This design was run with modified .lib files in place of the original ASAP7 PDK's. Gate delays, capacitances and power were changed (see the excerpt below), so these are not the results of the original ASAP7. The PDK's .lef, .gds and wire RC files are unchanged.

[config.mk]
export PLATFORM = asap7
export DESIGN_NAME = ip_bwd_sched
export DESIGN_NICKNAME = d
export VERILOG_FILES = /design/src/rtl/ip_bwd_sched.sv
export SDC_FILE = /design/constraint.sdc
export NUM_CORES = 1
export LEC_CHECK = 0
export BUFFER_PORTS_ARGS = -buffer_cell BUFx2_ASAP7_75t_R
export CAP_MARGIN = 10
export CORE_UTILIZATION = 40
export CORNER = TC
export DETAILED_ROUTE_END_ITERATION = 12
export GPL_TIMING_DRIVEN = 0
export HOLD_SLACK_MARGIN = 15.0
export PLACE_DENSITY = 0.58
export SYNTH_ARGS = -nofsm -noshare
export SYNTH_HDL_FRONTEND = slang
export SYNTH_SLANG_ARGS = --single-unit
export TC_NLDM_LIB_FILES = /design/modified/asap7sc7p5t_AO_RVT_TT_nldm_211120.lib /design/modified/asap7sc7p5t_INVBUF_RVT_TT_nldm_220122.lib /design/modified/asap7sc7p5t_OA_RVT_TT_nldm_211120.lib /design/modified/asap7sc7p5t_SIMPLE_RVT_TT_nldm_211120.lib /design/modified/asap7sc7p5t_SEQ_RVT_TT_nldm_220123.lib
export TNS_END_PERCENT = 20
[constraint.sdc]
# times in ps, capacitances in fF
create_clock -name clk -period 900 [get_ports clk]
set_input_delay 0 -clock clk [delete_from_list [all_inputs] [get_ports clk]]
set_output_delay 0 -clock clk [all_outputs]
set_load 2 [all_outputs]
[src/rtl/ip_bwd_sched.sv]
// Issue sequencer for the inner-product backward datapath.
// Walks rows x chunks, issues data/weight reads under accumulator credit
// control, tags each read with a 7-bit sequence id that travels with the read
// data, and labels returned partial products with their row and chunk.
//
// Handshake: an issue happens in any cycle where rd_en=1 (no back-pressure
// from memory); a return is taken in any RUN/DRAIN cycle where ret_id[7]=1;
// a credit comes back in any cycle where cred_ret=1.
module ip_bwd_sched #(
  parameter int ADDR_W  = 16,
  parameter int MEM_LAT = 1,
  parameter int CREDITS = 16
) (
  input  logic              clk,
  input  logic              reset,
  input  logic              start,
  input  logic [ADDR_W-1:0] cfg_rows,
  input  logic [ADDR_W-1:0] cfg_chunks,
  output logic              busy,
  output logic              done,
  output logic              rd_en,
  output logic [ADDR_W-1:0] data_addr,
  output logic [ADDR_W-1:0] wt_addr,
  output logic [7:0]        dp_id,
  input  logic [7:0]        ret_id,
  input  logic              cred_ret,
  output logic              res_valid,
  output logic [ADDR_W-1:0] res_row,
  output logic [ADDR_W-1:0] res_chunk,
  output logic              res_last,
  output logic              err
);

  typedef enum logic [1:0] {S_IDLE, S_RUN, S_DRAIN, S_FIN} state_t;

  state_t            state, state_nx;
  logic [7:0]        credits;
  logic [ADDR_W-1:0] rows_q, chunks_q;
  logic [ADDR_W-1:0] iss_row, iss_chunk, wt_cnt;
  logic [ADDR_W-1:0] ret_row, ret_chunk;
  logic [6:0]        tag, exp_tag;
  logic              ret_done;
  logic [7:0]        dly [MEM_LAT];

  logic accept, issue, chunk_wrap, iss_last;
  logic ret_fire, ret_wrap, ret_is_last;

  // State register
  always_ff @(posedge clk or posedge reset) begin
    if (reset) state <= S_IDLE;
    else       state <= state_nx;
  end

  // Next-state logic
  always_comb begin
    state_nx = state;
    case (state)
      S_IDLE:  if (start) state_nx = (cfg_rows == '0 || cfg_chunks == '0) ? S_FIN : S_RUN;
      S_RUN:   if (iss_last) state_nx = S_DRAIN;
      S_DRAIN: if (ret_done || (ret_fire && ret_is_last)) state_nx = S_FIN;
      S_FIN:   state_nx = S_IDLE;
      default: state_nx = S_IDLE;
    endcase
  end

  // Output / strobe decode
  always_comb begin
    accept      = (state == S_IDLE) && start;
    issue       = (state == S_RUN) && (credits != 8'd0);
    chunk_wrap  = (iss_chunk == chunks_q - ADDR_W'(1));
    iss_last    = issue && chunk_wrap && (iss_row == rows_q - ADDR_W'(1));
    ret_fire    = ret_id[7] && (state == S_RUN || state == S_DRAIN);
    ret_wrap    = (ret_chunk == chunks_q - ADDR_W'(1));
    ret_is_last = ret_wrap && (ret_row == rows_q - ADDR_W'(1));
    busy        = (state != S_IDLE);
    rd_en       = issue;
    data_addr   = iss_chunk;
    wt_addr     = wt_cnt;
    dp_id       = dly[MEM_LAT-1];
  end

  // Config latch and issue-side counters; wt_addr is a running count
  always_ff @(posedge clk or posedge reset) begin
    if (reset) begin
      rows_q    <= '0;
      chunks_q  <= '0;
      iss_row   <= '0;
      iss_chunk <= '0;
      wt_cnt    <= '0;
      tag       <= '0;
    end else if (accept) begin
      rows_q    <= cfg_rows;
      chunks_q  <= cfg_chunks;
      iss_row   <= '0;
      iss_chunk <= '0;
      wt_cnt    <= '0;
      tag       <= '0;
    end else if (issue) begin
      if (chunk_wrap) begin
        iss_chunk <= '0;
        iss_row   <= iss_row + ADDR_W'(1);
      end else begin
        iss_chunk <= iss_chunk + ADDR_W'(1);
      end
      wt_cnt <= wt_cnt + ADDR_W'(1);
      tag    <= tag + 7'd1;
    end
  end

  // Credit pool: issue takes one, cred_ret gives one back, never above CREDITS
  always_ff @(posedge clk or posedge reset) begin
    if (reset) begin
      credits <= 8'(CREDITS);
    end else if (issue && !cred_ret) begin
      credits <= credits - 8'd1;
    end else if (!issue && cred_ret && credits < 8'(CREDITS)) begin
      credits <= credits + 8'd1;
    end
  end

  // Id delay line so dp_id lines up with the memory read data
  always_ff @(posedge clk or posedge reset) begin
    if (reset) begin
      for (int i = 0; i < MEM_LAT; i++) dly[i] <= '0;
    end else begin
      dly[0] <= {issue, tag};
      for (int i = 1; i < MEM_LAT; i++) dly[i] <= dly[i-1];
    end
  end

  // Return side: label results in issue order and check the sequence tag
  always_ff @(posedge clk or posedge reset) begin
    if (reset) begin
      res_valid <= 1'b0;
      res_row   <= '0;
      res_chunk <= '0;
      res_last  <= 1'b0;
      ret_row   <= '0;
      ret_chunk <= '0;
      exp_tag   <= '0;
      ret_done  <= 1'b0;
      err       <= 1'b0;
    end else begin
      res_valid <= ret_fire;
      if (accept) begin
        ret_row   <= '0;
        ret_chunk <= '0;
        exp_tag   <= '0;
        ret_done  <= 1'b0;
      end else if (ret_fire) begin
        res_row   <= ret_row;
        res_chunk <= ret_chunk;
        res_last  <= ret_wrap;
        if (ret_wrap) begin
          ret_chunk <= '0;
          ret_row   <= ret_row + ADDR_W'(1);
        end else begin
          ret_chunk <= ret_chunk + ADDR_W'(1);
        end
        exp_tag <= exp_tag + 7'd1;
        if (ret_is_last) ret_done <= 1'b1;
        if (ret_id[6:0] != exp_tag) err <= 1'b1;
      end
    end
  end

  // Done pulse trails the FIN cycle so it never overlaps busy
  always_ff @(posedge clk or posedge reset) begin
    if (reset) done <= 1'b0;
    else       done <= (state == S_FIN);
  end

endmodule

[asap7_excerpts/config.mk]
# From asap7/config.mk (excerpt)
# A value set with ?= is a default, which the design's own settings replace.
export DONT_USE_CELLS          = *x1p*_ASAP7* *xp*_ASAP7*
export DONT_USE_CELLS          += SDF* ICG*
export IO_PLACER_H             ?= M4
export IO_PLACER_V             ?= M5
export PLACE_DENSITY ?= 0.60
export MIN_ROUTING_LAYER       ?= M2
export MIN_CLK_ROUTING_LAYER   ?= M4
export MAX_ROUTING_LAYER       ?= M7
[asap7_excerpts/tech.lef]
# From asap7/lef/asap7_tech_1x_201209.lef (excerpt)
LAYER M2
  TYPE ROUTING ;
  DIRECTION HORIZONTAL ;
  WIDTH 0.018 ;
  PITCH 0.045 0.036 ;
END M2
LAYER M3
  TYPE ROUTING ;
  DIRECTION VERTICAL ;
  PITCH 0.036 ;
  WIDTH 0.018 ;
END M3
LAYER M4
  TYPE ROUTING ;
  DIRECTION HORIZONTAL ;
  PITCH 0.048 ;
  WIDTH 0.024 ;
END M4
LAYER M5
  TYPE ROUTING ;
  DIRECTION VERTICAL ;
  PITCH 0.048 ;
  WIDTH 0.024 ;
END M5
LAYER M6
  TYPE ROUTING ;
  DIRECTION HORIZONTAL ;
  PITCH 0.064 ;
  WIDTH 0.032 ;
END M6
LAYER M7
  TYPE ROUTING ;
  DIRECTION VERTICAL ;
  PITCH 0.064 ;
  WIDTH 0.032 ;
  TYPE ROUTING ;
  DIRECTION VERTICAL ;
END M7
# From asap7/lef/asap7sc7p5t_28_R_1x_220121a.lef (excerpt)
SITE asap7sc7p5t
  CLASS CORE ;
  SIZE 0.054 BY 0.270 ;
END asap7sc7p5t
[asap7_excerpts/setRC.tcl]
# From asap7/setRC.tcl (excerpt)
# Resistance in kohm and capacitance in fF, per um of wire. Final timing uses extracted values instead.
set_layer_rc -layer M2 -resistance 4.62311E-02 -capacitance 1.84542E-01
set_layer_rc -layer M3 -resistance 3.63251E-02 -capacitance 1.53955E-01
set_layer_rc -layer M4 -resistance 2.03083E-02 -capacitance 1.89434E-01
set_layer_rc -layer M5 -resistance 1.93005E-02 -capacitance 1.71593E-01
set_layer_rc -layer M6 -resistance 1.18619E-02 -capacitance 1.76146E-01
set_layer_rc -layer M7 -resistance 1.25311E-02 -capacitance 1.47030E-01
set_wire_rc -signal -resistance 3.23151E-02 -capacitance 1.73323E-01
set_wire_rc -clock -resistance 5.13971E-02 -capacitance 1.44549E-01
[asap7_excerpts/modified/cells.lib]
/* modified .lib: these are not the original PDK's values */
/* Excerpt of the modified library that the flow read. Cells: for some kinds of gate, the type with
   the most instances after synthesis of run 1. Some cells of the worst setup path after synthesis
   of run 1 are included. Some of that path's arcs have their delay table, with only the index
   points near the path's slews and loads. Of an arc's conditions, only those that set its delay on
   the path are kept. The other tables are samples, cut to their first index points. Units and
   nominal conditions, the same in each file, are given once. Other cells, attributes and tables are
   omitted. */
/* /design/modified/asap7sc7p5t_AO_RVT_TT_nldm_211120.lib (modified) */
library (asap7sc7p5t_AO_RVT_TT_nldm_211120) {
  delay_model : table_lookup;
  capacitive_load_unit (1,ff);
  leakage_power_unit : "1pW";
  time_unit : "1ps";
  voltage_unit : "1V";
  input_threshold_pct_fall : 50;
  input_threshold_pct_rise : 50;
  nom_voltage : 0.7;
  output_threshold_pct_fall : 50;
  output_threshold_pct_rise : 50;
  slew_lower_threshold_pct_fall : 10;
  slew_lower_threshold_pct_rise : 10;
  slew_upper_threshold_pct_fall : 90;
  slew_upper_threshold_pct_rise : 90;
  lu_table_template (delay_template_7x7_x1) {
    variable_1 : input_net_transition;
    variable_2 : total_output_net_capacitance;
  }
  cell (AO21x1_ASAP7_75t_R) {
    area : 0.08748;
    leakage_power () {
      value : 173.506;
    }
    pin (Y) {
      direction : output;
      function : "(A1 * A2) + (B)";
      timing () {
        related_pin : "A1";
        timing_sense : positive_unate;
        timing_type : combinational;
        cell_rise (delay_template_7x7_x1) {
          index_1 ("5, 10, 20");
          index_2 ("0.72, 1.44, 2.88");
          values ( \
            "15.3139, 18.3197, 23.7814", \
            "16.3315, 19.3358, 24.7925", \
            "18.2006, 21.2081, 26.6759" \
          );
        }
      }
    }
    pin (A1) {
      direction : input;
      capacitance : 0.600507;
    }
    pin (A2) {
      direction : input;
      capacitance : 0.615622;
    }
    pin (B) {
      direction : input;
      capacitance : 0.616396;
    }
  }
}
/* /design/modified/asap7sc7p5t_INVBUF_RVT_TT_nldm_220122.lib (modified) */
library (asap7sc7p5t_INVBUF_RVT_TT_nldm_211120) {
  lu_table_template (delay_template_7x7_x1) {
    variable_1 : input_net_transition;
    variable_2 : total_output_net_capacitance;
  }
  cell (BUFx2_ASAP7_75t_R) {
    area : 0.0729;
    leakage_power () {
      value : 105.048;
    }
    pin (Y) {
      direction : output;
      function : "A";
    }
    pin (A) {
      direction : input;
      capacitance : 0.454137;
    }
  }
  cell (BUFx6f_ASAP7_75t_R) {
    area : 0.1458;
    pin (Y) {
      direction : output;
      function : "A";
      timing () {
        related_pin : "A";
        timing_sense : positive_unate;
        timing_type : combinational;
        cell_rise (delay_template_7x7_x1) {
          index_1 ("10, 20, 40");
          index_2 ("2.88, 5.76");
          values ( \
            "13.7927, 15.8226", \
            "16.5694, 18.591", \
            "20.7567, 22.8402" \
          );
        }
      }
    }
    pin (A) {
      direction : input;
      capacitance : 1.02244;
    }
  }
  cell (INVx1_ASAP7_75t_R) {
    area : 0.04374;
    leakage_power () {
      value : 63.4369;
    }
    pin (Y) {
      direction : output;
      function : "!A";
      timing () {
        related_pin : "A";
        timing_sense : negative_unate;
        timing_type : combinational;
        cell_rise (delay_template_7x7_x1) {
          index_1 ("5, 10, 20");
          index_2 ("0.72, 1.44");
          values ( \
            "7.87415, 11.219", \
            "9.91727, 13.2421", \
            "13.2162, 17.4062" \
          );
        }
      }
    }
    pin (A) {
      direction : input;
      capacitance : 0.508341;
    }
  }
}
/* /design/modified/asap7sc7p5t_OA_RVT_TT_nldm_211120.lib (modified) */
library (asap7sc7p5t_OA_RVT_TT_nldm_211120) {
  lu_table_template (delay_template_7x7_x1) {
    variable_1 : input_net_transition;
    variable_2 : total_output_net_capacitance;
  }
  cell (OA21x2_ASAP7_75t_R) {
    area : 0.10206;
    leakage_power () {
      value : 128.032;
    }
    pin (Y) {
      direction : output;
      function : "(A1 * B) + (A2 * B)";
    }
    pin (A1) {
      direction : input;
      capacitance : 0.465935;
    }
    pin (A2) {
      direction : input;
      capacitance : 0.491308;
    }
    pin (B) {
      direction : input;
      capacitance : 0.481029;
    }
  }
  cell (OAI22x1_ASAP7_75t_R) {
    area : 0.1458;
    pin (Y) {
      direction : output;
      function : "(!A1 * !A2) + (!B1 * !B2)";
      timing () {
        related_pin : "B2";
        timing_sense : negative_unate;
        timing_type : combinational;
        when : "(A1 * A2 * !B1)";
        cell_rise (delay_template_7x7_x1) {
          index_1 ("20, 40");
          index_2 ("0.72, 1.44");
          values ( \
            "13.5282, 15.8518", \
            "17.6071, 20.5875" \
          );
        }
      }
    }
    pin (A1) {
      direction : input;
      capacitance : 0.899027;
    }
    pin (A2) {
      direction : input;
      capacitance : 1.01489;
    }
    pin (B1) {
      direction : input;
      capacitance : 0.822148;
    }
    pin (B2) {
      direction : input;
      capacitance : 0.942304;
    }
  }
}
/* /design/modified/asap7sc7p5t_SIMPLE_RVT_TT_nldm_211120.lib (modified) */
library (asap7sc7p5t_SIMPLE_RVT_TT_nldm_211120) {
  lu_table_template (delay_template_7x7_x1) {
    variable_1 : input_net_transition;
    variable_2 : total_output_net_capacitance;
  }
  power_lut_template (power_template_7x7_x1) {
    variable_1 : input_transition_time;
    variable_2 : total_output_net_capacitance;
  }
  cell (AND3x1_ASAP7_75t_R) {
    area : 0.08748;
    leakage_power () {
      value : 107.813;
    }
    pin (Y) {
      direction : output;
      function : "(A * B * C)";
    }
    pin (A) {
      direction : input;
      capacitance : 0.548472;
    }
    pin (B) {
      direction : input;
      capacitance : 0.514304;
    }
    pin (C) {
      direction : input;
      capacitance : 0.51363;
    }
  }
  cell (AND4x1_ASAP7_75t_R) {
    area : 0.10206;
    pin (Y) {
      direction : output;
      function : "(A * B * C * D)";
      timing () {
        related_pin : "D";
        timing_sense : positive_unate;
        timing_type : combinational;
        cell_rise (delay_template_7x7_x1) {
          index_1 ("40, 80");
          index_2 ("0.72, 1.44, 2.88");
          values ( \
            "37.0821, 41.5848, 49.0756", \
            "41.2651, 45.8537, 53.5172" \
          );
        }
      }
    }
    pin (A) {
      direction : input;
      capacitance : 0.552997;
    }
    pin (B) {
      direction : input;
      capacitance : 0.513845;
    }
    pin (C) {
      direction : input;
      capacitance : 0.510853;
    }
    pin (D) {
      direction : input;
      capacitance : 0.528034;
    }
  }
  cell (FAx1_ASAP7_75t_R) {
    area : 0.20412;
    leakage_power () {
      value : 214.311;
    }
    pin (CON) {
      direction : output;
      function : "(!A * !B) + (!A * !CI) + (!B * !CI)";
      timing () {
        related_pin : "A";
        timing_sense : negative_unate;
        timing_type : combinational;
        cell_rise (delay_template_7x7_x1) {
          index_1 ("5, 10");
          index_2 ("0.72, 1.44");
          values ( \
            "23.898, 30.9084", \
            "25.8887, 32.966" \
          );
        }
      }
    }
    pin (SN) {
      direction : output;
      function : "(A * B * !CI) + (A * !B * CI) + (!A * B * CI) + (!A * !B * !CI)";
    }
    pin (A) {
      direction : input;
      capacitance : 1.91831;
    }
    pin (B) {
      direction : input;
      capacitance : 2.09655;
    }
    pin (CI) {
      direction : input;
      capacitance : 1.56918;
    }
  }
  cell (NAND2x1_ASAP7_75t_R) {
    area : 0.08748;
    leakage_power () {
      value : 113.132;
    }
    pin (Y) {
      direction : output;
      function : "(!A) + (!B)";
      timing () {
        related_pin : "A";
        timing_sense : negative_unate;
        timing_type : combinational;
        cell_rise (delay_template_7x7_x1) {
          index_1 ("5, 10, 20");
          index_2 ("0.72, 1.44, 2.88");
          values ( \
            "7.47151, 9.60574, 13.7684", \
            "8.7066, 10.9109, 15.0597", \
            "11.3405, 13.5032, 17.7034" \
          );
        }
      }
      internal_power () {
        related_pin : "B";
        rise_power (power_template_7x7_x1) {
          index_1 ("5, 10, 20");
          index_2 ("0.72, 1.44, 2.88");
          values ( \
            "0.153177, 0.15927, 0.164205", \
            "0.147151, 0.151925, 0.157447", \
            "0.14119, 0.144822, 0.150324" \
          );
        }
      }
    }
    pin (A) {
      direction : input;
      capacitance : 1.00008;
    }
    pin (B) {
      direction : input;
      capacitance : 1.00023;
    }
  }
  cell (NOR2x1_ASAP7_75t_R) {
    area : 0.08748;
    leakage_power () {
      value : 75.4978;
    }
    pin (Y) {
      direction : output;
      function : "(!A * !B)";
      timing () {
        related_pin : "A";
        timing_sense : negative_unate;
        timing_type : combinational;
        cell_rise (delay_template_7x7_x1) {
          index_1 ("5, 10, 20");
          index_2 ("0.72, 1.44");
          values ( \
            "7.40693, 9.64603", \
            "8.60691, 10.8637", \
            "10.5121, 13.0233" \
          );
        }
      }
    }
    pin (A) {
      direction : input;
      capacitance : 0.831129;
    }
    pin (B) {
      direction : input;
      capacitance : 0.844259;
    }
  }
  cell (OR3x1_ASAP7_75t_R) {
    area : 0.08748;
    leakage_power () {
      value : 70.1384;
    }
    pin (Y) {
      direction : output;
      function : "(A) + (B) + (C)";
      timing () {
        related_pin : "C";
        timing_sense : positive_unate;
        timing_type : combinational;
        cell_fall (delay_template_7x7_x1) {
          index_1 ("20, 40, 80");
          index_2 ("1.44, 2.88");
          values ( \
            "33.7117, 39.4595", \
            "37.3233, 43.1109", \
            "42.5949, 48.5835" \
          );
        }
      }
    }
    pin (A) {
      direction : input;
      capacitance : 0.496868;
    }
    pin (B) {
      direction : input;
      capacitance : 0.464572;
    }
    pin (C) {
      direction : input;
      capacitance : 0.464812;
    }
  }
  cell (TIEHIx1_ASAP7_75t_R) {
    area : 0.04374;
    leakage_power () {
      value : 0.859296;
    }
    pin (H) {
      direction : output;
      function : "1";
    }
  }
  cell (XNOR2x2_ASAP7_75t_R) {
    area : 0.16038;
    leakage_power () {
      value : 158.48;
    }
    pin (Y) {
      direction : output;
      function : "(A * B) + (!A * !B)";
      timing () {
        related_pin : "A";
        timing_sense : negative_unate;
        timing_type : combinational;
        when : "!B";
        cell_fall (delay_template_7x7_x1) {
          index_1 ("20, 40");
          index_2 ("1.44, 2.88");
          values ( \
            "28.1336, 30.7731", \
            "31.5362, 34.1792" \
          );
        }
      }
      internal_power () {
        related_pin : "B";
        when : "!A";
        rise_power (power_template_7x7_x1) {
          index_1 ("5, 10, 20");
          index_2 ("1.44, 2.88");
          values ( \
            "0.377062, 0.383097", \
            "0.374014, 0.379799", \
            "0.369525, 0.37531" \
          );
        }
      }
    }
    pin (A) {
      direction : input;
      capacitance : 0.982382;
    }
    pin (B) {
      direction : input;
      capacitance : 0.949751;
    }
  }
}
/* /design/modified/asap7sc7p5t_SEQ_RVT_TT_nldm_220123.lib (modified) */
library (asap7sc7p5t_SEQ_RVT_TT_nldm_220123) {
  lu_table_template (delay_template_7x7) {
    variable_1 : input_net_transition;
    variable_2 : total_output_net_capacitance;
  }
  power_lut_template (passive_power_template_7x1) {
    variable_1 : input_transition_time;
  }
  cell (DFFASRHQNx1_ASAP7_75t_R) {
    area : 0.37908;
    leakage_power () {
      value : 349.152;
    }
    pin (QN) {
      direction : output;
      function : "IQN";
      timing () {
        related_pin : "CLK";
        timing_sense : non_unate;
        timing_type : rising_edge;
        cell_rise (delay_template_7x7) {
          index_1 ("5, 10, 20");
          index_2 ("2.88, 5.76, 11.52");
          values ( \
            "79.952, 97.3037, 127.166", \
            "82.0784, 99.4312, 129.294", \
            "86.2155, 103.562, 133.45" \
          );
        }
      }
    }
    pin (CLK) {
      direction : input;
      capacitance : 0.560108;
      internal_power () {
        when : "(!D * !RESETN * !SETN * !QN)";
        rise_power (passive_power_template_7x1) {
          index_1 ("5, 10, 20");
          values ( \
            "0.176229, 0.174311, 0.17109" \
          );
        }
      }
    }
    pin (D) {
      direction : input;
      capacitance : 0.679632;
    }
    pin (RESETN) {
      direction : input;
      capacitance : 0.895146;
    }
    pin (SETN) {
      direction : input;
      capacitance : 1.30613;
    }
    ff (IQN,IQNN) {
      clear : "!SETN";
      clocked_on : "CLK";
      next_state : "!D";
      preset : "!RESETN";
    }
  }
}
(results with the modified .lib)
### Use of the excerpt's cells after synthesis of run 1

Cells by type:

| cell type | count | area (um2) |
|---|---|---|
| DFFASRHQNx1 | 181 | 68.613 |
| INVx1 | 163 | 7.130 |
| NAND2x1 | 94 | 8.223 |
| XNOR2x2 | 84 | 13.472 |
| OA21x2 | 78 | 7.961 |
| AO21x1 | 73 | 6.386 |
| BUFx2 | 73 | 5.322 |
| AND3x1 | 70 | 6.124 |
| OR3x1 | 61 | 5.336 |
| NOR2x1 | 42 | 3.674 |
| AND4x1 | 37 | 3.776 |
| OAI22x1 | 5 | 0.729 |
| BUFx6f | 3 | 0.437 |
| FAx1 | 1 | 0.204 |
| TIEHIx1 | 1 | 0.044 |
| other types (31) | 282 | 35.123 |
| all cells | 1,248 | 172.554 |

### Worst setup path after synthesis of run 1, arc by arc

OpenSTA, ideal clock, no wires.

| start of the path | value |
|---|---|
| path kind | register to register |
| launch clock arrival | 0.0 ps |

Arc by arc:

| cell type | pins | transitions | input slew (ps) | load (fF) | arc delay (ps) | arrival at the output (ps) |
|---|---|---|---|---|---|---|
| DFFASRHQNx1 | CLK->QN | rise->rise | 0.0 | 3.85 | 83.6 | 83.6 |
| AND4x1 | D->Y | rise->rise | 58.2 | 1.02 | 40.9 | 124.5 |
| BUFx6f | A->Y | rise->rise | 19.1 | 4.88 | 17.7 | 142.3 |
| BUFx4f | A->Y | rise->rise | 9.8 | 7.19 | 19.2 | 161.5 |
| AND5x2 | D->Y | rise->rise | 16.6 | 1.93 | 46.4 | 207.9 |
| XNOR2x2 | A->Y | rise->fall | 20.3 | 1.53 | 28.3 | 236.2 |
| OR3x1 | B->Y | fall->fall | 9.0 | 0.46 | 26.2 | 262.5 |
| OR4x1 | B->Y | fall->fall | 9.9 | 1.75 | 39.6 | 302.1 |
| OA31x2 | A3->Y | fall->fall | 20.6 | 3.36 | 25.9 | 328.0 |
| BUFx2 | A->Y | fall->fall | 15.9 | 7.05 | 27.5 | 355.5 |
| OR3x1 | C->Y | fall->fall | 23.4 | 2.79 | 39.7 | 395.3 |
| OAI22x1 | B2->Y | fall->rise | 24.8 | 0.68 | 14.4 | 409.6 |

| at the end point | value |
|---|---|
| arrival | 409.6 ps |
| data required time | 865.5 ps |
| path slack | 455.8 ps |

(results with the modified .lib)
==> flow_metrics.env, run 1 <==
export IMPL_root_buffer="BUFx4"
export IMPL_start_kind="register"
export IMPL_cts_sinks=181
export IMPL_synthTopCellsByArea="DFFASRHQNx1 40%, XNOR2x2 7.8%, NAND2x1 4.8%"
export IMPL_critical_path_class="register to register"
export IMPL_cp_end_kind="register"
export IMPL_final_cell_mix="416 x BUFx2, 181 x DFFASRHQNx1, 181 x TIEHIx1"
export IMPL_grt_max_degree=74
export IMPL_detail_route_antenna_nets=0
export IMPL_finalSetupViolCount=0
export IMPL_synth_compound_area_share_pct=16.2
export IMPL_syn_area_per_cell_um2=0.138
export IMPL_die_w_um=22.8
export IMPL_slew_violations=0
export IMPL_worst_r2r_setup_slack_ps=418
export IMPL_die_area_um2=518
export IMPL_path_max_fanout=10
export IMPL_dpl_hpwl_um=3080
export IMPL_cts_resized_gates=0
export IMPL_gp_congestion=0.580
export IMPL_drive_gt1_share_pct=41.5
export IMPL_synth_top_area_share_pct=39.8
export IMPL_multi_input_area_um2=90.2
export IMPL_rows=76
export IMPL_power_mw=0.393
export IMPL_finalHoldViolCount=0
export IMPL_yosysWarnings=1
export IMPL_min_period_ps=482
export IMPL_syn_inst=1248
export IMPL_synthAdderAreaFrac_pct=0.118
export IMPL_p_sw_mw=0.158
export IMPL_grt_pass1_wl_um=6700
export IMPL_drt_pass1_iter_count=4
export IMPL_io_pins=122
export IMPL_initial_core_util_pct=40.6
export IMPL_postCtsSetupBuffers=0
export IMPL_max_freq_ghz=2.08
export IMPL_yosysSeqAreaShare_pct=39.8
export IMPL_arrival_ps=529
export IMPL_synth_comb_area_leader="simple AND/OR/NAND/NOR gates"
export IMPL_tightestPinTransition_ps=218
export IMPL_ys_async_sr_fraction_pct=100
export IMPL_clkPwrFrac_pct=42.3
export IMPL_status="complete, no violations"
export IMPL_clock_path_buffers=2
export IMPL_die_h_um=22.8
export IMPL_num_vias=13730
export IMPL_coreArea_um2=426
export IMPL_leakage_nw=180
export IMPL_p_int_mw=0.235
export IMPL_drc=0
export IMPL_hold_ws_ps=20.6
export IMPL_cp_required_ps=947
export IMPL_min_path_cells=7
export IMPL_min_path_type="primary input to register"
export IMPL_h_tree_depth=4
export IMPL_netSwitchingFraction_pct=40.2
export IMPL_synth_simple_area_share_pct=26.5
export IMPL_maxCapViolations=0
export IMPL_p_per_area_nw_per_um2=1830
export IMPL_synth_ff_type="DFFASRHQNx1"
export IMPL_wire_per_inst_um=2.22
export IMPL_seqPwrFrac_pct=32.9
export IMPL_port_buffers=121
export IMPL_final_core_util_pct=50.7
export IMPL_seqCellArea_um2=68.6
export IMPL_antenna_cells=0
export IMPL_overflow=0
export IMPL_routed_wl_um=4330
export IMPL_finalWorstSetupSlack_ps=418
export IMPL_final_common_cell="BUFx2"
export IMPL_pre_cts_ws_ps=421
export IMPL_finalCritPeriodShare_pct=53.5
export IMPL_synth_xor_area_share_pct=9.49
export IMPL_yosysTopAreaCell="DFFASRHQNx1"
export IMPL_nets=1837
export IMPL_grt_setup_unrepaired="false"
export IMPL_cts_tree="done"
export IMPL_hold_buffers=222
export IMPL_synth_area_um2=173
export IMPL_synth_seq_cells=181
export IMPL_cts_made_buffers=17
export IMPL_path_clk_slew_ps=16
export IMPL_grt_usage_pct=10.3
export IMPL_rr_worst_depth=11
export IMPL_vias_per_cell=7.04
export IMPL_area_delta_synth_final_pct=24.9
export IMPL_grt_pass1_vias=12724
export IMPL_skew_ps=7.41
export IMPL_max_vdd_ir_drop_mv=1.08
export IMPL_drt_iter0_drc=308
export IMPL_fill_cells=2290
export IMPL_synth_cell_types=46
export IMPL_slew_headroom_pct=31.8
export IMPL_clock_latency_ps=75
export IMPL_pwr_share_comb_pct=24.8
export IMPL_tns_ps=0
-- power by group through the flow --
stage	Sequential [mW]	Combinational, mW	Clock (mW)
floorplan	0.131	0.0697	0
global placement	0.133	0.0840	0
detailed placement	0.132	0.0858	0
CTS	0.130	0.0968	0.169
global route	0.130	0.103	0.176
finish	0.130	0.0975	0.166
-- cell usage after synthesis, types with 7 or more instances --
| cell | number |
|---|---|
| OR3x1 | 61 |
| AOI21x1 | 14 |
| OA21x2 | 78 |
| AND2x2 | 36 |
| DFFASRHQNx1 | 181 |
| INVx1 | 163 |
| OR2x2 | 35 |
| XOR2x2 | 17 |
| NOR3x1 | 7 |
| BUFx2 | 73 |
| OR4x1 | 27 |
| AND3x1 | 70 |
| NAND2x1 | 94 |
| AND4x1 | 37 |
| NAND3x1 | 12 |
| NOR2x1 | 42 |
| AO21x1 | 73 |
| XNOR2x2 | 84 |
| OA211x2 | 11 |
| OR5x1 | 15 |
| AO32x1 | 9 |
| OAI21x1 | 24 |
| AND5x1 | 21 |
-- path summary, 6_finish.rpt --
| kind | end | startpoint |
|---|---|---|
| setup / recovery | iss_row[8] | chunks_q[3] |
| hold / removal | state[0] | start |
| setup reg to reg | iss_row[8] | chunks_q[3] |
| hold reg to reg | dp_id[1] | tag[1] |
| max in group asynchronous | credits[4] | reset |
| min in group asynchronous | rows_q[4] | reset |
-- critical path, cell delays in order (launching register included) --
cell,delay [ps]
DFFASRHQNx1,95
AND4x1,42
BUFx6f,18
BUFx4f,21
AND5x2,49
XNOR2x2,29
OR3x1,27
OR4x1,41
OA31x2,29
BUFx2,34
OR3x1,46
OAI22x1,16
-- sequential cells by signal, indices dropped and copies added, names as in the netlist, 2 cells and up --
register,count
res_chunk,16
exp_tag,7
state,2
data_addr,16
res_row,16
dp_id,8
credits,8
chunks_q,16
tag,7
iss_row,16
ret_chunk,16
wt_addr,16
rows_q,16
ret_row,16
-- final cells by class --
cell class              instances  share of cell area (%)
flip-flops and latches        181                    31.8
tie cells                     181                    3.67
clock buffers                  21                    1.86
multi-input cells             819                    41.9
clock inverters                 5                   0.318
plain buffers                  83                    3.00
repair buffers                345                    12.0
inverters                     164                    3.39
well taps                     152                    2.06
-- layer usage --
metal | global-route usage (%) | routed length (um) | vias up | part of all wire [%]
M4 | 3.21 | 343 | 92 | 7.9
M7 | 0 | 0 | - | 0
M5 | 1.98 | 87 | 0 | 2.0
M3 | 21.6 | 2220 | 642 | 51
M1 | - | - | 5139 | -
M6 | 0 | 0 | 0 | 0
M2 | 23.2 | 1680 | 7857 | 39
-- through the flow --
| step | cell area (um^2) | instances |
|---|---|---|
| 6_report | 216 | 1951 |
| 5_1_grt | 216 | 1951 |
| 4_1_cts | 216 | 1951 |
| 3_5_place_dp | 195 | 1703 |
| 3_3_place_gp | 194 | 1701 |
| 2_1_floorplan | 180 | 1428 |
-- kinds of logic after synthesis --
kind of cell / after synthesis
simple gates: 468
xor+xnor: 102
other cells: 1
flops: 181
compound gates: 248
buf+inv: 247
fa+ha+maj: 1
Note: power is estimated with default switching activity, not from simulation.
==> run 2, diff against run 1 <==
==> constraint.sdc (replaced) <==
# times in ps, capacitances in fF
create_clock -name clk -period 427 [get_ports clk]
set_input_delay 0 -clock clk [delete_from_list [all_inputs] [get_ports clk]]
set_output_delay 0 -clock clk [all_outputs]
set_load 2 [all_outputs]
(results with the modified .lib)
==> run 2 against run 1 <==
Power increased by 120%; die area unchanged; flip-flop and latch count unchanged; routed wire length about the same; core utilization increased by 1.4 points; combinational power increased by 110%; clock skew decreased by 2.9 ps; fmax increased by 13%; critical path type unchanged; critical endpoint is now ret_row[11]; largest cell class unchanged.
==> flow_metrics.env, run 2 (synthesized netlist as in run 1, its figures left out) <==
export IMPL_initial_core_util_pct=40.6
export IMPL_clkPwrFrac_pct=44.4
export IMPL_p_int_mw=0.510
export IMPL_finalWorstSetupSlack_ps=0.706
export IMPL_wire_per_inst_um=2.17
export IMPL_dr_wl_m3_um=2210
export IMPL_min_path_type="primary input to register"
export IMPL_dpl_hpwl_um=3050
export IMPL_port_buffers=121
export IMPL_grt_usage_pct=10.3
export IMPL_final_core_util_pct=52.0
export IMPL_drive_gt1_share_pct=43.4
export IMPL_grt_setup_unrepaired="true"
export IMPL_root_buffer="BUFx4"
export IMPL_area_delta_synth_final_pct=28.3
export IMPL_stdcell_count=1995
export IMPL_die_w_um=22.8
export IMPL_path_clk_slew_ps=15
export IMPL_slew_violations=0
export IMPL_m2_usage_pct=23.3
export IMPL_wl_m2_um=1640
export IMPL_netSwitchingFraction_pct=40.9
export IMPL_p_sw_mw=0.354
export IMPL_seqPwrFrac_pct=31.6
export IMPL_slew_headroom_pct=54.0
export IMPL_fill_cells=2232
export IMPL_die_h_um=22.8
export IMPL_overflow=0
export IMPL_power_mw=0.864
export IMPL_nets=1876
export IMPL_use_m3_pct=21.6
export IMPL_drt_pass1_iter_count=4
export IMPL_max_freq_ghz=2.35
export IMPL_h_tree_depth=4
export IMPL_status="complete, no violations"
export IMPL_pwr_share_comb_pct=24.1
export IMPL_rows=76
export IMPL_clock_latency_ps=72
export IMPL_coreArea_um2=426
export IMPL_die_area_um2=518
export IMPL_p_per_area_nw_per_um2=3900
export IMPL_final_common_cell="BUFx2"
export IMPL_grt_pass1_wl_um=6690
export IMPL_num_vias=13691
export IMPL_min_period_ps=426
export IMPL_detail_route_antenna_nets=0
export IMPL_critical_path_class="register to register"
export IMPL_io_pins=122
export IMPL_cp_end_kind="register"
export IMPL_clock_path_buffers=2
export IMPL_vias_per_cell=6.86
export IMPL_grt_max_degree=70
export IMPL_maxCapViolations=0
export IMPL_cts_tree="done"
export IMPL_finalSetupViolCount=0
export IMPL_pre_cts_ws_ps=-53.6
export IMPL_tightestPinTransition_ps=147
export IMPL_use_m4_pct=2.95
export IMPL_cts_sinks=181
export IMPL_arrival_ps=475
export IMPL_start_kind="register"
export IMPL_cts_made_buffers=17
export IMPL_max_vdd_ir_drop_mv=2.74
export IMPL_dp_cells=1703
export IMPL_leakage_nw=189
export IMPL_skew_ps=4.56
export IMPL_grt_pass1_vias=12686
export IMPL_antenna_cells=0
export IMPL_gp_congestion=0.571
export IMPL_drt_iter0_drc=395
export IMPL_grt_busiest_layer="M2"
export IMPL_final_cell_mix="414 x BUFx2, 181 x DFFASRHQNx1, 181 x TIEHIx1"
export IMPL_path_max_fanout=7
export IMPL_drc=0
export IMPL_finalCritPeriodShare_pct=99.8
export IMPL_routed_wl_m4_um=376
export IMPL_finalHoldViolCount=0
export IMPL_cp_required_ps=475
export IMPL_routed_wl_um=4330
[run 2: routing by layer]
layer  up-vias  share of wire (%)
M1        5222                  -
M2        7684                 38
M3         687                 51
M4          98                8.7
M5           0                2.5
M6           0                  0
M7           -                  0
[run 2: layout make-up]
type	count	area (um^2)	share of cell area [%]
Inverter	164	7.33	3.31
Tap cell	152	4.43	2.00
Clock inverter	10	1.91	0.863
Tie cell	181	7.92	3.58
Timing Repair Buffer	384	29.3	13.2
Clock buffer	21	4.10	1.85
Buffer	83	6.78	3.06
Sequential cell	181	68.6	31.0
Multi-Input combinational cell	819	91.0	41.1
[run 2: critical path, stage by stage (launching register included)]
cell         delay (ps)
DFFASRHQNx1          72
BUFx6f               19
AND4x1               34
BUFx6f               18
AND5x1               46
XNOR2x2              33
XNOR2x2              22
AND5x1               46
AND5x1               54
AO31x2               25
AND3x2               29
[run 2: repair_timing]
| item | 4_1_cts | 5_1_grt |
|---|---|---|
| pin swaps | 17 | 16 |
| hold buffers | 225 | 0 |
| setup endpoints to repair | 54 | 39 |
| setup buffers | 24 | 12 |
| endpoints found under the hold margin | 261 | 0 |
[run 2: power groups by stage]
stage	sequential, mW	clock, mW	combinational [mW]
2_1_floorplan	0.276	0	0.147
3_3_place_gp	0.279	0	0.177
3_5_place_dp	0.278	0	0.180
4_1_cts	0.273	0.389	0.205
5_1_grt	0.274	0.407	0.220
6_report	0.272	0.383	0.208
[run 2: path summary, 6_finish.rpt]
check                               from     endpoint  slack [ps]  cells after the start
max                          chunks_q[0]  ret_row[11]         0.7                     10
min                        cfg_chunks[0]  chunks_q[0]          25                      8
max reg2reg                  chunks_q[0]  ret_row[11]         0.7                     10
min reg2reg                   credits[7]   credits[7]          67                      1
max in group asynchronous          reset   res_row[0]         285                     10
min in group asynchronous          reset   credits[0]          28                      9
[run 2: through the flow]
step	TNS [ps]	hold slack, ps	area, um^2
after global routing	-38.9	17.0	221
after global placement	-653	18.7	194
after detailed placement	-742	16.4	194
after floorplan	-50.8	4.46	180
after CTS	-5.04	16.3	220
final	0	24.9	221
==> run 3, diff against run 2 <==
==> constraint.sdc (replaced) <==
# times in ps, capacitances in fF
create_clock -name clk -period 350 [get_ports clk]
set_input_delay 0 -clock clk [delete_from_list [all_inputs] [get_ports clk]]
set_output_delay 0 -clock clk [all_outputs]
set_load 2 [all_outputs]
(results with the modified .lib)
==> run 3 against run 2 <==
The run now ends with setup timing unresolved; combinational power rose by 24%; sequential power is 22% higher; first-iteration DRC count is 11% lower; power increased by 22%; clock-buffer cell count unchanged; clock power rose by 22%; critical path type unchanged.
==> flow_metrics.env, run 3 (synthesized netlist as in run 1, its figures left out) <==
export IMPL_grt_setup_unrepaired="true"
export IMPL_rows=76
export IMPL_routed_wl_um=4400
export IMPL_grt_pass1_vias=12839
export IMPL_slew_headroom_pct=51.0
export IMPL_tightestPinTransition_ps=157
export IMPL_worst_r2r_setup_slack_ps=-76
export IMPL_antenna_cells=0
export IMPL_root_buffer="BUFx4"
export IMPL_leakage_nw=196
export IMPL_skew_ps=4.91
export IMPL_path_max_fanout=7
export IMPL_detail_route_antenna_nets=0
export IMPL_violations="setup timing"
export IMPL_die_w_um=22.8
export IMPL_grt_max_degree=70
export IMPL_rr_worst_depth=12
export IMPL_cp_required_ps=397
export IMPL_finalSetupViolCount=75
export IMPL_arrival_ps=474
export IMPL_p_per_area_nw_per_um2=4680
export IMPL_start_kind="register"
export IMPL_min_path_cells=8
export IMPL_hold_ws_ps=25.2
export IMPL_cts_tree="done"
export IMPL_dp_cells=1703
export IMPL_clock_path_buffers=2
export IMPL_slew_violations=0
export IMPL_max_vdd_ir_drop_mv=3.35
export IMPL_io_pins=122
export IMPL_grt_pass1_wl_um=6770
export IMPL_clock_latency_ps=73
export IMPL_port_buffers=121
export IMPL_path_clk_slew_ps=16
export IMPL_final_cell_mix="409 x BUFx2, 181 x DFFASRHQNx1, 181 x TIEHIx1"
export IMPL_finalHoldViolCount=0
export IMPL_drive_gt1_share_pct=44.7
export IMPL_vias_per_cell=6.93
export IMPL_cts_sinks=181
export IMPL_drt_pass1_iter_count=4
export IMPL_finalCritPeriodShare_pct=122
export IMPL_die_h_um=22.8
export IMPL_status="finished, violations left"
export IMPL_critical_path_class="register to register"
export IMPL_final_common_cell="BUFx2"
export IMPL_min_path_type="primary input to register"
export IMPL_wire_per_inst_um=2.19
export IMPL_drc=0
export IMPL_nets=1894
export IMPL_grt_usage_pct=10.4
export IMPL_h_tree_depth=4
export IMPL_num_vias=13951
export IMPL_gp_congestion=0.571
export IMPL_coreArea_um2=426
export IMPL_pre_cts_ws_ps=-131
export IMPL_stdcell_count=2013
export IMPL_finalWorstSetupSlack_ps=-76.1
export IMPL_overflow=0
export IMPL_min_period_ps=426
export IMPL_initial_core_util_pct=40.6
export IMPL_drt_iter0_drc=353
export IMPL_area_delta_synth_final_pct=30.8
export IMPL_cts_made_buffers=17
export IMPL_maxCapViolations=0
export IMPL_dpl_hpwl_um=3050
export IMPL_final_core_util_pct=53.1
export IMPL_die_area_um2=518
export IMPL_cp_end_kind="register"
export IMPL_max_freq_ghz=2.35
[run 3: changes by cell type in the layout (fill, tap and decap cells not counted), moves of 3 or more]
cell	previous run	this run
AND3x1	69	66
BUFx6f	11	22
AND2x2	35	32
BUFx12f	0	3
AND2x4	1	4
BUFx3	37	46
AND5x1	18	13
BUFx2	414	409
AND5x2	9	14
[run 3: path summary, 6_finish.rpt]
kind	start	end
worst max-delay path	chunks_q[0]	iss_row[14]
min in group asynchronous	reset	credits[0]
worst min register to register	credits[7]	credits[7]
worst min-delay path	cfg_chunks[14]	chunks_q[14]
worst max register to register	chunks_q[0]	iss_row[14]
max in group asynchronous	reset	ret_row[0]
[run 3: report_power, final]
| part | internal, mW | total, mW | switching, mW |
|---|---|---|---|
| registers | 0.310 | 0.332 | 0.0222 |
| clock network | 0.193 | 0.467 | 0.274 |
| logic | 0.121 | 0.257 | 0.136 |
| total | 0.624 | 1.06 | 0.432 |
[run 3: repair_timing]
action / in CTS / in global routing
setup endpoints to repair: 90 / 87
setup buffers: 40 / 13
hold buffers: 224 / 0
pin swaps: 65 / 18
hold endpoints to repair: 265 / 0
gates cloned: 2 / 0
[run 3: worst max-delay path, cell delays in order (launching register included)]
cell	delay, ps
DFFASRHQNx1	72
BUFx6f	19
AND4x1	39
BUFx6f	20
BUFx12f	15
AND5x2	37
XNOR2x2	28
OR3x1	25
OR4x1	41
OA31x2	27
BUFx6f	17
OR3x1	39
OAI22x1	16
[run 3: final cells by class]
class / instances / area, um^2
fillers: 2202 / 200
multi-input cells: 819 / 92.5
flip-flops and latches: 181 / 68.6
repair buffers: 402 / 31.6
tie cells: 181 / 7.92
inverters: 164 / 7.38
plain buffers: 83 / 7.29
well taps: 152 / 4.43
clock buffers: 21 / 4.10
clock inverters: 10 / 1.91
[run 3: per-stage QoR]
stage / power (mW) / instance area [um^2] / TNS (ps)
floorplan: 0.515 / 180 / -3739
global placement: 0.557 / 194 / -6080
detailed placement: 0.559 / 194 / -6153
CTS: 1.06 / 224 / -4050
global route: 1.10 / 226 / -4908
finish: 1.06 / 226 / -4295
[run 3: layer usage]
metal	track usage (%)	routed length (um)	vias up	share of wire, %
M7	0	0	-	0
M6	0	0	0	0
M5	2.59	108	2	2.5
M4	2.94	382	99	8.7
M3	21.8	2240	718	51
M2	23.6	1670	7875	38
M1	-	-	5257	-
